File: config.mk
export PLATFORM = ihp-sg13g2
export DESIGN_NAME = uart_program_loader
export DESIGN_NICKNAME = d
export VERILOG_FILES = /design/src/rtl/uart_program_loader_pkg.sv /design/src/rtl/uart_program_loader_word_assembler.sv /design/src/rtl/uart_program_loader.sv
export SDC_FILE = /design/constraint.sdc
export NUM_CORES = 1
export LEC_CHECK = 0
export ABC_AREA = 1
export ABC_CLOCK_PERIOD_IN_PS = 1600
export BUFFER_PORTS_ARGS = -buffer_cell sg13g2_buf_2
export CAP_MARGIN = 20
export CORE_MARGIN = 20
export CORE_UTILIZATION = 28
export CTS_CLUSTER_SIZE = 8
export DETAILED_ROUTE_END_ITERATION = 6
export GPL_ROUTABILITY_DRIVEN = 0
export PLACE_DENSITY_LB_ADDON = 0.12
export SYNTH_ARGS = -nofsm -noshare
export SYNTH_HDL_FRONTEND = slang
export SYNTH_SLANG_ARGS = --single-unit
File: constraint.sdc
create_clock -name clk -period 1.6 [get_ports clk]
set_clock_uncertainty 0.15 [all_clocks]
set_input_delay 0.08 -clock clk [delete_from_list [all_inputs] [get_ports clk]]
set_output_delay 0.08 -clock clk [all_outputs]
set_load 0.005 [all_outputs]
File: src/rtl/uart_program_loader_pkg.sv
// Shared definitions for the UART program loader.
//   loader_state_t : loader FSM states
//   HDR_BYTES      : bytes in the little-endian word-count header
//   BYTES_PER_WORD : bytes assembled into one instruction word
package loader_pkg;

  typedef enum logic [2:0] {
    IDLE,
    HDR_LO,
    HDR_HI,
    DATA,
    DONE,
    ERROR
  } loader_state_t;

  localparam int HDR_BYTES      = 2;
  localparam int BYTES_PER_WORD = 4;

endpackage

File: src/rtl/uart_program_loader_word_assembler.sv
// Packs a byte stream little-endian into 32-bit words.
// Ports:
//   clk, rst   : clock, synchronous active-high reset
//   clear      : drop any partial word and restart at byte 0
//   strobe     : byte_in is valid this cycle
//   byte_in    : incoming byte
//   byte_idx   : position the next byte will take (0 = bits [7:0])
//   word       : last completed word, held until the next one completes
//   word_valid : one-cycle pulse, the cycle after the last byte of a word
module word_assembler
  import loader_pkg::*;
(
  input  logic                          clk,
  input  logic                          rst,
  input  logic                          clear,
  input  logic                          strobe,
  input  logic [7:0]                    byte_in,
  output logic [1:0]                    byte_idx,
  output logic [8*BYTES_PER_WORD-1:0]   word,
  output logic                          word_valid
);

  logic [8*(BYTES_PER_WORD-1)-1:0] partial;

  // NOTE: sequential state is updated only with non-blocking assignments so
  // every register samples values from before the clock edge.
  always_ff @(posedge clk) begin
    if (rst) begin
      byte_idx   <= '0;
      partial    <= '0;
      word       <= '0;
      word_valid <= 1'b0;
    end else begin
      word_valid <= 1'b0;
      if (clear) begin
        byte_idx <= '0;
      end else if (strobe) begin
        // Wraps back to 0 after the fourth byte.
        byte_idx <= byte_idx + 2'd1;
        case (byte_idx)
          2'd0:    partial[7:0]   <= byte_in;
          2'd1:    partial[15:8]  <= byte_in;
          2'd2:    partial[23:16] <= byte_in;
          default: begin
            word       <= {byte_in, partial};
            word_valid <= 1'b1;
          end
        endcase
      end
    end
  end

endmodule

File: src/rtl/uart_program_loader.sv
// Loads a program received over UART into instruction memory.
// Stream format: 16-bit little-endian word count N, then N words of 4
// little-endian bytes each. The CPU is held while a load is running and
// after a failed load (memory then holds a partial program).
// Ports:
//   clk, rst            : clock, synchronous active-high reset
//   flash               : load request level (rising edge starts, falling aborts)
//   uart_valid/uart_byte: received byte strobe and data
//   imem_we/addr/wdata  : one write per assembled word, sequential addresses
//   cpu_hold            : fetch must not advance
//   busy                : header or data phase in progress
//   load_done           : one-cycle pulse on success
//   load_error          : set on bad header, timeout or abort until next start
//   words_loaded        : words written by the current or most recent load
module uart_program_loader
  import loader_pkg::*;
#(
  parameter int IMEM_ADDR_W    = 10,
  parameter int TIMEOUT_CYCLES = 1000000
) (
  input  logic                   clk,
  input  logic                   rst,
  input  logic                   flash,
  input  logic                   uart_valid,
  input  logic [7:0]             uart_byte,
  output logic                   imem_we,
  output logic [IMEM_ADDR_W-1:0] imem_addr,
  output logic [31:0]            imem_wdata,
  output logic                   cpu_hold,
  output logic                   busy,
  output logic                   load_done,
  output logic                   load_error,
  output logic [IMEM_ADDR_W:0]   words_loaded
);

  localparam int            TW         = $clog2(TIMEOUT_CYCLES + 1);
  localparam logic [TW-1:0] TIMER_LAST = TW'(TIMEOUT_CYCLES - 1);
  localparam logic [1:0]    LAST_IDX   = 2'(BYTES_PER_WORD - 1);
  localparam int            HW         = 8 * HDR_BYTES;

  loader_state_t state, state_next;

  logic          flash_q;
  logic [7:0]    hdr_lo;
  logic [HW-1:0] hdr_n;
  logic [HW-1:0] n_rx;
  logic [TW-1:0] timer;
  logic [1:0]    byte_idx;

  logic flash_rise, flash_fall, start, in_load;
  logic accept, data_accept, last_write, timeout, hdr_ok;

  assign flash_rise = flash & ~flash_q;
  assign flash_fall = ~flash & flash_q;
  assign start      = flash_rise && (state == IDLE || state == ERROR);
  assign in_load    = (state == HDR_LO) || (state == HDR_HI) || (state == DATA);

  // The write of the final word is in flight: bytes from here on belong to
  // nothing and are ignored.
  assign last_write  = (state == DATA) && imem_we &&
                       (32'(words_loaded) == 32'(hdr_n));
  // An abort in the same cycle drops the byte.
  assign accept      = uart_valid && in_load && !flash_fall && !last_write;
  assign data_accept = accept && (state == DATA);

  // Timer counts cycles since the last accepted byte; expiry at edge number
  // TIMEOUT_CYCLES after that byte's edge.
  assign timeout = ((state == HDR_HI) || (state == DATA)) && (timer == TIMER_LAST);

  assign n_rx   = {uart_byte, hdr_lo};
  assign hdr_ok = (n_rx != '0) && (32'(n_rx) <= (32'd1 << IMEM_ADDR_W));

  always_ff @(posedge clk) begin
    if (rst) begin
      state   <= IDLE;
      flash_q <= 1'b0;
    end else begin
      state   <= state_next;
      flash_q <= flash;
    end
  end

  always_ff @(posedge clk) begin
    if (rst) begin
      hdr_lo       <= '0;
      hdr_n        <= '0;
      timer        <= '0;
      words_loaded <= '0;
      imem_addr    <= '0;
    end else begin
      if (accept && state == HDR_LO) hdr_lo <= uart_byte;
      if (accept && state == HDR_HI) hdr_n  <= n_rx;

      if ((state == HDR_HI || state == DATA) && !accept) timer <= timer + 1'b1;
      else                                                timer <= '0;

      if (start) begin
        words_loaded <= '0;
      end else if (data_accept && byte_idx == LAST_IDX) begin
        // Address and count both appear in the cycle the write happens.
        imem_addr    <= words_loaded[IMEM_ADDR_W-1:0];
        words_loaded <= words_loaded + 1'b1;
      end
    end
  end

  word_assembler u_asm (
    .clk        (clk),
    .rst        (rst),
    .clear      (state != DATA),
    .strobe     (data_accept),
    .byte_in    (uart_byte),
    .byte_idx   (byte_idx),
    .word       (imem_wdata),
    .word_valid (imem_we)
  );

  // NOTE: every output of this block gets a default before the case so no
  // path leaves a value unassigned, which would infer a latch.
  always_comb begin
    state_next = state;
    busy       = 1'b0;
    cpu_hold   = 1'b0;
    load_done  = 1'b0;
    load_error = 1'b0;
    case (state)
      IDLE: begin
        if (flash_rise) state_next = HDR_LO;
      end
      HDR_LO: begin
        busy     = 1'b1;
        cpu_hold = 1'b1;
        if (flash_fall)  state_next = IDLE;
        else if (accept) state_next = HDR_HI;
      end
      HDR_HI: begin
        busy     = 1'b1;
        cpu_hold = 1'b1;
        if (flash_fall)   state_next = ERROR;
        else if (accept)  state_next = hdr_ok ? DATA : ERROR;
        else if (timeout) state_next = ERROR;
      end
      DATA: begin
        busy     = 1'b1;
        cpu_hold = 1'b1;
        if (flash_fall)                state_next = ERROR;
        else if (last_write)           state_next = DONE;
        else if (timeout && !accept)   state_next = ERROR;
      end
      DONE: begin
        load_done  = 1'b1;
        state_next = IDLE;
      end
      ERROR: begin
        load_error = 1'b1;
        cpu_hold   = 1'b1;
        if (flash_rise) state_next = HDR_LO;
      end
      default: state_next = IDLE;
    endcase
  end

endmodule
### After elaboration in Yosys (flattened, before gate mapping)

Index checks and enable logic that the tools add are counted.

* logic and storage cells: 95
* input bits: 12
* bits in registers: 128
* output and inout bits: 58

* equal/unequal tests: 15
* muxes and demuxes: 16
* add/subtract/negate cells: 3
* order comparisons: 1
* reductions and logical operators: 38
* bitwise logic cells: 9

Operator list (count)
* two-way mux 3 bit: 10
* adder 20 x 1 -> 20 bit (second input constant): 1
* equality test 20 bit (second input constant): 1
* equality test 11 x 16 -> 1 bit: 1
* less-or-equal comparator 16 x 11 -> 1 bit (second input constant): 1
* nonzero test 16 bit: 1
* logical AND 1 bit: 14
* one-hot mux 3 bit (4 select lines): 1
* AND reduction 3 bit: 4
* adder 11 x 1 -> 11 bit (second input constant): 1
* OR reduction 3 bit: 3
* OR reduction 2 bit: 4
* inverter 1 bit: 7
* equality test 3 x 2 -> 1 bit (second input constant): 2
* equality test 3 bit (second input constant): 2
* two-way mux 1 bit: 5
* equality test 2 bit (second input constant): 2
* logical OR 1 bit: 4
* inequality test 4 x 3 -> 1 bit (second input constant): 1
* inequality test 4 bit (second input constant): 1
* AND reduction 4 bit: 1
* OR reduction 4 bit: 1
* equality test 3 x 1 -> 1 bit (second input constant): 1
* zero test 1 bit: 3
* other kinds (9): 10

### Longest topological paths before layout

Gate-level depths: netlist of the first run.

* word-level depth: 12
* depth in mapped cells: 14
* gate-level depth less buffers: 14

### By module

From an unflattened synthesis of the first run, not the netlist that was laid out.

* cell total of the unflattened synthesis: 756
* area, all modules: 11403.4 µm²

Modules (own cells, without submodules)
* uart_program_loader: times used 1, cells an instance 403, seq. area each 3380.2 µm², area an instance 6103.5 µm²
* word_assembler: times used 1, cells an instance 353, seq. area each 2890.3 µm², area an instance 5299.9 µm²

### Worst setup path after synthesis of the first run

OpenSTA, ideal clock, no wires.

* kind: reg2reg
* start: register timer[0]
* end: register timer[19]
* arrival: 1.410 ns
* period minus slack after synthesis: 1.679 ns
* cell stages (with the launch flop): 12
* path slack: -0.079 ns
* data required time: 1.331 ns
* cell sequence: dfrbpq_1 > nand2_2 > nor3_2 > nand4_1 > nor3_2 > nand3_1 > nor3_2 > nand3_1 > nor3_2 > nand2_2 > nand2b_2 > nor2b_2

* longest elaborated chain between the ends: 1

Ends and longest elaborated chain
* from (decl): line uart_program_loader.sv:47 `logic [TW-1:0] timer;`
* from (signal assigned): line uart_program_loader.sv:94 `if ((state == HDR_HI || state == DATA) && !accept) timer <= timer + 1'b1;`
* adder 20 x 1 -> 20 bit: line uart_program_loader.sv:94

No other way between the ends.
A chain may end at the register's enable or synchronous reset.

### Worst setup path in the final report of the first run

* start: register timer[1]
* end: register timer[17]

The elaborated chain is that of the path after synthesis.

==> impl_metrics.yaml, run 1 <==
power:
  p_per_area_nw_per_um2: 591
  switching_power_uw: 1720
  clockPowerShare: 0.432
  power_share_of_the_combinational_group: 0.088
  switching_share: 0.179
  vdd.ir_drop.worst_v: 0.0126
  design_internal_power_uw: 7890
  power_share_of_the_sequential_group: 0.479
  power.leakage_uw: 1.37
routing:
  drt-vias-per-instance: 5.05
  metal4_wirelength_um: 199
  wl_metal3_um: 9950
  routed-via-count: 5136
  postRouteAntennaNets: 0
  dr.first_iter.drc_count: 210
  drc: 0
  routed_wire_length_per_instance_um: 22.8
  wirelength_um: 23200
  metal2_length_um: 13000
  drt_pre_antenna_iters: 4
worst_setup_path:
  worstPathArrival_ns: 1.74
  timing.reg2reg.worst_path_depth: 12
  timing_worst_setup_path_type: "flip-flop to flip-flop"
  worst_r2r_startpoint: "timer[1]$_SDFF_PP0_"
  setup.worst_path.start: "timer[1]$_SDFF_PP0_"
  startpoint_type: "flip-flop"
  worstPathMaxFanout: 3
  timing.critical_path.to_type: "flip-flop"
  crit_required_ns: 1.69
placed_design:
  dp_worst_setup_slack_ns: -0.109
  placed_cells: 920
  buffer_ports.inserted: 69
  detailed_place_hpwl_um: 16800
cts:
  cts_inserted_buffers: 49
  number_of_buffers_on_the_longest_clock_path: 3
  cts-root-buf: "sg13g2_buf_8"
  clkSinkCount: 128
  cts.reportedPaths.clkPinSlew_ns: 0.02
  h-tree-depth: 5
  cts_tree: "built"
  clock_latency_ns: 0.37
synth:
  largest_cells_by_area_after_synthesis: "sg13g2_dfrbpq_1, sg13g2_a21oi_1, sg13g2_o21ai_1"
  synth-main-ff-cell: "sg13g2_dfrbpq_1"
  synthCells: 634
  synthDistinctLibCells: 27
  ys_seq_area_frac: 0.598
  synthDominantCellAreaShare: 0.598
  yosysWarningCount: 1
  ys_seq_elements: 128
  synth_area_per_cell_um2: 16.5
  synth_top_cell_by_area: "sg13g2_dfrbpq_1"
  mappedNetlistArea_um2: 10500
floorplan:
  floorplan.initialDensity: 0.288
  num_rows: 50
  die_width_um: 234
  tap_cells: 0
  die-area_um2: 54500
  die_h_um: 234
  core_region_area_um2: 36500
  number_of_ports_placed_on_the_die_boundary: 70
status:
  outcome: "finished with violations"
  violations: "max-fanout violations, negative setup slack"
cells_and_area:
  drive_gt1_frac: 0.284
  fin_nets: 1031
  finalNonFillerCells: 1018
  area_delta_synth_final_pct: 55.3
  antenna_cells_inserted: 0
sta:
  fin_crit_sh: 1.03
  max_freq_ghz: 0.608
  fanout_violations: 1
  timing.final.setup_violations: 36
  timing.final.ws_setup_ns: -0.0449
  hold_viol_final: 0
  timing.slew.headroom: 0.896
  worst-slew-pin-transition_ns: 0.260
  period_needed_ns: 1.64
  whs_ns: 0.0562
  rsz0062_at_grt: "yes"
  report.final.slew_viol_count: 0
global_route:
  antenna_found_initial: 0
  grt.overflow.total: 0
  first_global_vias: 5543
  grt_pass1_wl_um: 35600
  pin_count_of_the_biggest_net_entering_global_routing: 17
  total_grt_usage: 0.0564
worst_hold_path:
  min_path_type: "input pin to flip-flop"
  hold_path_depth: 5
  holdCritStartpoint: "uart_valid"
flow_run:
  cap_viol_max_count: 0
flip-flops by register name, indices dropped and copies added (netlist names), 2 cells and up:
register / cells
hdr_lo: 8
hdr_n: 16
timer: 20
state: 3
u_asm.byte_idx: 2
words_loaded: 11
u_asm.partial: 24
u_asm.word: 32
imem_addr: 10
layout make-up:
class,count,area (um^2)
Clock buffer,50,1510
Tie cell,128,929
Inverter,87,523
Timing Repair Buffer,238,3190
Sequential cell,128,6290
Multi-Input combinational cell,387,3840
Fill cell,2246,20200
worst paths after layout:
| path | endpoint | slack (ns) |
|---|---|---|
| hold reg to reg | u_asm.word[0]$_SDFFE_PP0P_ | 0.14 |
| hold / removal | hdr_lo[2]$_SDFFE_PP0P_ | 0.06 |
| setup / recovery | timer[17]$_SDFF_PP0_ | -0.04 |
| setup reg to reg | timer[17]$_SDFF_PP0_ | -0.04 |
synth_stat cells, types with 5 or more instances:
| cell type | number |
|---|---|
| sg13g2_dfrbpq_1 | 128 |
| sg13g2_a21oi_1 | 106 |
| sg13g2_o21ai_1 | 94 |
| sg13g2_inv_1 | 87 |
| sg13g2_nor2_1 | 52 |
| sg13g2_nand2_1 | 45 |
| sg13g2_nor3_1 | 26 |
| sg13g2_buf_1 | 21 |
| sg13g2_nand3_1 | 10 |
| sg13g2_buf_2 | 9 |
| sg13g2_nor2b_1 | 7 |
| sg13g2_xnor2_1 | 7 |
| sg13g2_nor3_2 | 6 |
| sg13g2_nand2b_1 | 5 |
| sg13g2_nand4_1 | 5 |
through the flow:
step	cell area [um^2]	setup TNS, ns	util	power, uW
final	16300	-0.424	0.447	9620
after global routing	16300	-13.10	0.447	9960
after CTS	15400	-2.33	0.422	9580
after detailed placement	12900	-4.70	0.354	5280
after global placement	12900	-3.86	0.354	5280
after floorplan	11400	-0.188	-	5020
power by group through the flow:
| stage | Clock (uW) | Combinational, uW | Sequential (uW) |
|---|---|---|---|
| 6_report | 4160 | 847 | 4610 |
| 5_1_grt | 4390 | 942 | 4620 |
| 4_1_cts | 4230 | 745 | 4610 |
| 3_5_place_dp | 0 | 639 | 4640 |
| 3_3_place_gp | 0 | 635 | 4640 |
| 2_1_floorplan | 0 | 394 | 4630 |
cell usage in the layout, fill, tap and decap left out, types with 37 or more instances in the layout:
cell	n
sg13g2_buf_16	37
sg13g2_buf_1	97
sg13g2_o21ai_1	94
sg13g2_inv_1	77
sg13g2_tiehi	128
sg13g2_nor2_1	42
sg13g2_buf_2	84
sg13g2_dfrbpq_1	117
sg13g2_a21oi_1	93
sg13g2_buf_8	58
metal layers:
metal	up-vias	share of wire	GRT usage
Metal4	0	0.0086	0
Metal2	2243	0.56	0.140
Metal5	-	0	0
Metal1	2855	-	-
Metal3	38	0.43	0.0910
kinds of logic (layout without fill, tap and decap cells):
| group | count (synthesis) | after routing | synth area share |
|---|---|---|---|
| other cells | 1 | 128 | 0.000692 |
| flops | 128 | 128 | 0.598 |
| compound gates | 204 | 204 | 0.178 |
| buf+inv | 118 | 375 | 0.0689 |
| simple gates | 173 | 173 | 0.141 |
| xor+xnor | 10 | 10 | 0.0138 |
repair_timing:
action,in CTS,in global routing
endpoints found under the hold margin,69,0
hold buffers,10,0
endpoints found under the setup margin,100,126
pin swaps,29,34
setup buffers,25,24
gates resized for setup,89,91
critical path: stages (launching register included):
cell	delay, ns
sg13g2_dfrbpq_1	0.18
sg13g2_nand2_2	0.06
sg13g2_nor3_2	0.09
sg13g2_nand4_1	0.15
sg13g2_nor3_2	0.12
sg13g2_nand3_1	0.14
sg13g2_nor3_2	0.10
sg13g2_nand3_1	0.11
sg13g2_buf_4	0.10
sg13g2_nor2_2	0.07
sg13g2_nand2_2	0.07
sg13g2_xor2_1	0.12
sg13g2_nor2_2	0.06
(Power assumes the default switching activity.)
==> inputs of run 2 (changes only) <==
--- a/config.mk
+++ b/config.mk
@@ -9,8 +9,7 @@
 export ABC_CLOCK_PERIOD_IN_PS = 1600
 export BUFFER_PORTS_ARGS = -buffer_cell sg13g2_buf_2
 export CAP_MARGIN = 20
-export CORE_MARGIN = 20
-export CORE_UTILIZATION = 28
+export CORE_UTILIZATION = 45
 export CTS_CLUSTER_SIZE = 8
 export DETAILED_ROUTE_END_ITERATION = 6
 export GPL_ROUTABILITY_DRIVEN = 0
==> impl_metrics.yaml, run 2 (synthesized netlist as in run 1, its figures left out) <==
status:
  outcome: "finished with violations"
  violations: "max-fanout violations, negative setup slack"
routing:
  routed_wire_length_per_instance_um: 22.2
  routed-via-count: 5206
  drc: 0
  drt_pre_antenna_iters: 4
  wirelength_um: 22500
  postRouteAntennaNets: 0
  drt-vias-per-instance: 5.14
  dr.first_iter.drc_count: 281
floorplan:
  floorplan.initialDensity: 0.456
  num_rows: 40
  number_of_ports_placed_on_the_die_boundary: 70
  core_region_area_um2: 23000
  die-area_um2: 35200
  tap_cells: 0
  die_width_um: 188
  die_h_um: 188
placed_design:
  dp_worst_setup_slack_ns: -0.0879
  detailed_place_hpwl_um: 15300
  placed_cells: 913
  buffer_ports.inserted: 69
worst_setup_path:
  crit_family: "simple AND/OR/NAND/NOR gates"
  crit_top_cell: "sg13g2_nor3_2"
  worst_path_max_delay_cell: "sg13g2_dfrbpq_2"
  worstPathMaxFanout: 3
  timing.critical_path.slowest_cell_delay_ns: 0.18
  crit_required_ns: 1.70
  worstPathBufferInverterCount: 2
  worstPathArrival_ns: 1.82
  timing.rr.end: "timer[18]$_SDFF_PP0_"
  timing_worst_setup_path_type: "flip-flop to flip-flop"
  timing.critical_path.to_type: "flip-flop"
  startpoint_type: "flip-flop"
  timing.reg2reg.worst_path_depth: 12
  worst_r2r_startpoint: "timer[1]$_SDFF_PP0_"
  reg2reg_setup_slack_ns: -0.12
  critical_path.cell_chain: "nand2_2 -> nor3_2 -> nand4_1 -> nor3_2 -> nand3_1 -> nor3_2 -> nand3_1 -> buf_1 -> nor3_2 -> buf_1 -> o21ai_1 -> nor2b_1"
power:
  power.leakage_uw: 0.567
  vdd.ir_drop.worst_v: 0.0111
  p_per_area_nw_per_um2: 595
  post-layout-total-power_uw: 9580
cts:
  cts_inserted_buffers: 49
  cts-root-buf: "sg13g2_buf_8"
  h-tree-depth: 5
  clkSinkCount: 128
  clock_latency_ns: 0.37
  cts_tree: "built"
  number_of_buffers_on_the_longest_clock_path: 3
  cts.reportedPaths.clkPinSlew_ns: 0.02
global_route:
  grt.overflow.total: 0
  first_global_vias: 5330
  pin_count_of_the_biggest_net_entering_global_routing: 17
  grt_pass1_wl_um: 34000
  total_grt_usage: 0.0832
  antenna_found_initial: 0
cells_and_area:
  fin_nets: 1025
  largest_registers: "u_asm.word (32), u_asm.partial (24), timer (20)"
  layout.filler_cells: 1079
  mostFrequentLayoutCell: "sg13g2_tiehi"
  largest_register: "u_asm.word"
  largest_register_ffs: 32
  antenna_cells_inserted: 0
  drive_gt1_frac: 0.284
  finalNonFillerCells: 1012
  area_delta_synth_final_pct: 53.7
  mostFrequentLayoutCells: "sg13g2_tiehi, sg13g2_dfrbpq_1, sg13g2_o21ai_1"
worst_hold_path:
  worst_hold_path.endpoint: "imem_addr[0]$_SDFFE_PP0P_"
  min_path_type: "input pin to flip-flop"
  holdCritStartpoint: "rst"
  hold_path_depth: 3
flow_run:
  cap_viol_max_count: 0
sta:
  max_freq_ghz: 0.583
  report.final.slew_viol_count: 0
  period_needed_ns: 1.72
  timing.final.ws_setup_ns: -0.117
  whs_ns: 0.0848
  worst-slew-pin-transition_ns: 0.252
  timing.final.setup_violations: 15
  timing.slew.headroom: 0.899
  fanout_violations: 1
  rsz0062_at_grt: "yes"
  fin_tns_setup_ns: -0.631
  hold_viol_final: 0
  fin_crit_sh: 1.07
==> run 2: layout make-up <==
class                           count  area, um^2  area share
Inverter                           87         508      0.0315
Tie cell                          128         929      0.0577
Multi-Input combinational cell    387        3860       0.240
Sequential cell                   128        6290       0.390
Clock buffer                       50        1510      0.0938
Timing Repair Buffer              232        3010       0.187
==> run 2: power breakdown <==
| group | total [uW] | internal (uW) | switching [uW] |
|---|---|---|---|
| clock | 4170 | 2970 | 1210 |
| combinational | 792 | 340 | 452 |
| sequential | 4610 | 4550 | 66.2 |
==> run 2: worst max-delay path by stage <==
stage	from	end	slack, ns	cells after the start
floorplan	timer[1]$_SDFF_PP0_	timer[19]$_SDFF_PP0_	-0.08	11
global placement	words_loaded[10]$_SDFFE_PP0P_	words_loaded[3]$_SDFFE_PP0P_	-0.05	13
detailed placement	words_loaded[10]$_SDFFE_PP0P_	words_loaded[3]$_SDFFE_PP0P_	-0.09	13
CTS	state[2]$_SDFFE_PP0P_	u_asm.word[11]$_SDFFE_PP0P_	-0.05	15
finish	timer[1]$_SDFF_PP0_	timer[18]$_SDFF_PP0_	-0.12	12
global route	timer[1]$_SDFF_PP0_	timer[18]$_SDFF_PP0_	-0.23	12
==> run 2: tightest hold or removal path, stage by stage <==
cell and delay, ns:
sg13g2_dlygate4sd3_1 0.36, sg13g2_buf_2 0.11, sg13g2_a21oi_2 0.03
==> run 2: what timing repair did <==
item                       4_1_cts  5_1_grt
hold endpoints to repair        72        2
setup endpoints to repair       64      126
hold buffers                    10        1
setup buffers                   24       26
resized for setup               29      161
pin swaps                       16       46
==> run 2: through the flow <==
stage          utilization  cell area, um^2
5_1_grt              0.700            16100
2_1_floorplan            -            11400
3_5_place_dp         0.558            12800
4_1_cts              0.644            14800
6_report             0.700            16100
3_3_place_gp         0.558            12800
==> run 2: routing by layer <==
layer	vias up	GRT usage	wire length (um)
Metal1	2853	-	-
Metal3	100	0.125	8880
Metal4	0	0.00126	539
Metal2	2253	0.218	13100
Metal5	-	0	0
==> inputs of run 3 (changes only) <==
--- a/config.mk
+++ b/config.mk
@@ -9,7 +9,7 @@
 export ABC_CLOCK_PERIOD_IN_PS = 1600
 export BUFFER_PORTS_ARGS = -buffer_cell sg13g2_buf_2
 export CAP_MARGIN = 20
-export CORE_UTILIZATION = 45
+export CORE_UTILIZATION = 52
 export CTS_CLUSTER_SIZE = 8
 export DETAILED_ROUTE_END_ITERATION = 6
 export GPL_ROUTABILITY_DRIVEN = 0
==> impl_metrics.yaml, run 3 (synthesized netlist as in run 1, its figures left out) <==
power:
  switching_share: 0.180
  power_share_of_the_sequential_group: 0.482
  switching_power_uw: 1720
  vdd.ir_drop.worst_v: 0.00959
  power.leakage_uw: 0.386
  p_per_area_nw_per_um2: 600
  power_share_of_the_combinational_group: 0.084
  clockPowerShare: 0.434
  design_internal_power_uw: 7840
status:
  outcome: "finished with violations"
  violations: "max-fanout violations, negative setup slack"
routing:
  drc: 0
  drt_pre_antenna_iters: 4
  wirelength_um: 24100
  metal2_length_um: 13900
  drt-vias-per-instance: 5.43
  dr.first_iter.drc_count: 295
  routed_wire_length_per_instance_um: 23.7
  routed-via-count: 5518
  wl_metal3_um: 9080
  postRouteAntennaNets: 0
  metal4_wirelength_um: 1100
worst_setup_path:
  startpoint_type: "flip-flop"
  worst_path_max_delay_cell: "sg13g2_dfrbpq_2"
  timing.critical_path.slowest_cell_delay_ns: 0.18
  worstPathArrival_ns: 1.90
  timing.critical_path.to_type: "flip-flop"
  worstPathMaxFanout: 3
  crit_required_ns: 1.70
  reg2reg_setup_slack_ns: -0.20
  critical_path.cell_chain: "nand2_2 -> nor3_2 -> nand4_1 -> nor3_2 -> nand3_1 -> nor3_2 -> nand3_1 -> buf_1 -> nor3_2 -> nand3_1 -> nand2_2 -> nor2b_2"
  crit_top_cell: "sg13g2_nor3_2"
  timing_worst_setup_path_type: "flip-flop to flip-flop"
cells_and_area:
  largest_register: "u_asm.word"
  mostFrequentLayoutCell: "sg13g2_tiehi"
  mostFrequentLayoutCells: "sg13g2_tiehi, sg13g2_dfrbpq_1, sg13g2_buf_1"
  largest_register_ffs: 32
  layout.filler_cells: 757
  regArea_um2: 6280
  area_used_by_multi_input_combinational_logic_um2: 3850
  antenna_cells_inserted: 0
  area_delta_synth_final_pct: 51.9
  fin_nets: 1029
  drive_gt1_frac: 0.276
  largest_registers: "u_asm.word (32), u_asm.partial (24), timer (20)"
cts:
  clkSinkCount: 128
  cts_tree: "built"
  clock_latency_ns: 0.37
  cts.reportedPaths.clkPinSlew_ns: 0.02
  cts_inserted_buffers: 49
  number_of_buffers_on_the_longest_clock_path: 3
  h-tree-depth: 5
  cts-root-buf: "sg13g2_buf_8"
sta:
  whs_ns: 0.0136
  report.final.slew_viol_count: 0
  timing.slew.headroom: 0.891
  max_freq_ghz: 0.555
  fanout_violations: 1
  timing.final.ws_setup_ns: -0.203
  fin_crit_sh: 1.13
  rsz0062_at_grt: "yes"
  period_needed_ns: 1.80
  hold_viol_final: 0
  timing.final.setup_violations: 66
  worst-slew-pin-transition_ns: 0.273
global_route:
  antenna_found_initial: 0
  grt_pass1_wl_um: 35300
  total_grt_usage: 0.0982
  first_global_vias: 5450
  grt.overflow.total: 0
  pin_count_of_the_biggest_net_entering_global_routing: 17
floorplan:
  floorplan.initialDensity: 0.529
  num_rows: 37
  number_of_ports_placed_on_the_die_boundary: 70
  tap_cells: 0
  die-area_um2: 31300
  die_width_um: 177
  die_h_um: 177
  core_region_area_um2: 19800
flow_run:
  cap_viol_max_count: 0
placed_design:
  detailed_place_hpwl_um: 15100
  buffer_ports.inserted: 69
  dp_worst_setup_slack_ns: -0.0948
worst_hold_path:
  min_path_type: "input pin to flip-flop"
==> run 3: changes by cell type in the layout (fill, tap and decap cells not counted), moves of 3 or more <==
cell and delta:
sg13g2_buf_1 +12, sg13g2_inv_1 -4, sg13g2_inv_2 +4, sg13g2_buf_8 -6
sg13g2_a21oi_1 +7, sg13g2_buf_16 -3, sg13g2_a21oi_2 -7
==> run 3: path summary, 6_finish.rpt <==
| check | cells after the start | end | from |
|---|---|---|---|
| worst max-delay path | 12 | timer[19]$_SDFF_PP0_ | timer[1]$_SDFF_PP0_ |
| worst min-delay path | 6 | u_asm.byte_idx[0]$_SDFFE_PP0P_ | uart_valid |
| worst max register to register | 12 | timer[19]$_SDFF_PP0_ | timer[1]$_SDFF_PP0_ |
| worst min register to register | 2 | u_asm.word[7]$_SDFFE_PP0P_ | u_asm.partial[7]$_SDFFE_PP0P_ |
==> run 3: per-stage QoR <==
stage	TNS [ns]	instance area [um^2]	util	cells	power [uW]
4_1_cts	-0.184	14900	0.754	997	9440
3_5_place_dp	-1.30	12700	0.643	907	5260
6_report	-2.71	15900	0.804	1016	9560
2_1_floorplan	-0.188	11400	-	761	5020
3_3_place_gp	-0.514	12700	0.643	907	5240
5_1_grt	-12.77	15900	0.804	1016	9850
==> run 3: power groups by stage <==
stage | registers (uW) | clock network (uW) | logic [uW]
2_1_floorplan | 4630 | 0 | 394
3_3_place_gp | 4640 | 0 | 600
3_5_place_dp | 4640 | 0 | 616
4_1_cts | 4610 | 4160 | 678
5_1_grt | 4620 | 4350 | 882
6_report | 4610 | 4150 | 798
==> run 3: timing repair <==
item                                   in CTS  in global routing
pin swaps                                  15                 39
resized for setup                          54                129
hold buffers                               10                  0
endpoints found under the hold margin      65                  0
setup buffers                              32                 30
setup endpoints to repair                  98                122
==> run 3: layer usage <==
metal | global-route usage | share of wire
Metal4 | 0.00462 | 0.046
Metal3 | 0.143 | 0.38
Metal2 | 0.259 | 0.58
Metal5 | 0 | 0
==> run 3: worst max-delay path, delay by kind of cell (launching register included) <==
family	cells	cell delay, ns
buffers and inverters	1	0.11
flip-flops	1	0.18
AND/OR/NAND/NOR	11	1.24
==> run 3: final cells by class <==
cell class,instances,area share
Timing Repair Buffer,236,0.177
Inverter,87,0.0328
Tie cell,128,0.0583
Clock buffer,50,0.0949
Sequential cell,128,0.395
Multi-Input combinational cell,387,0.242
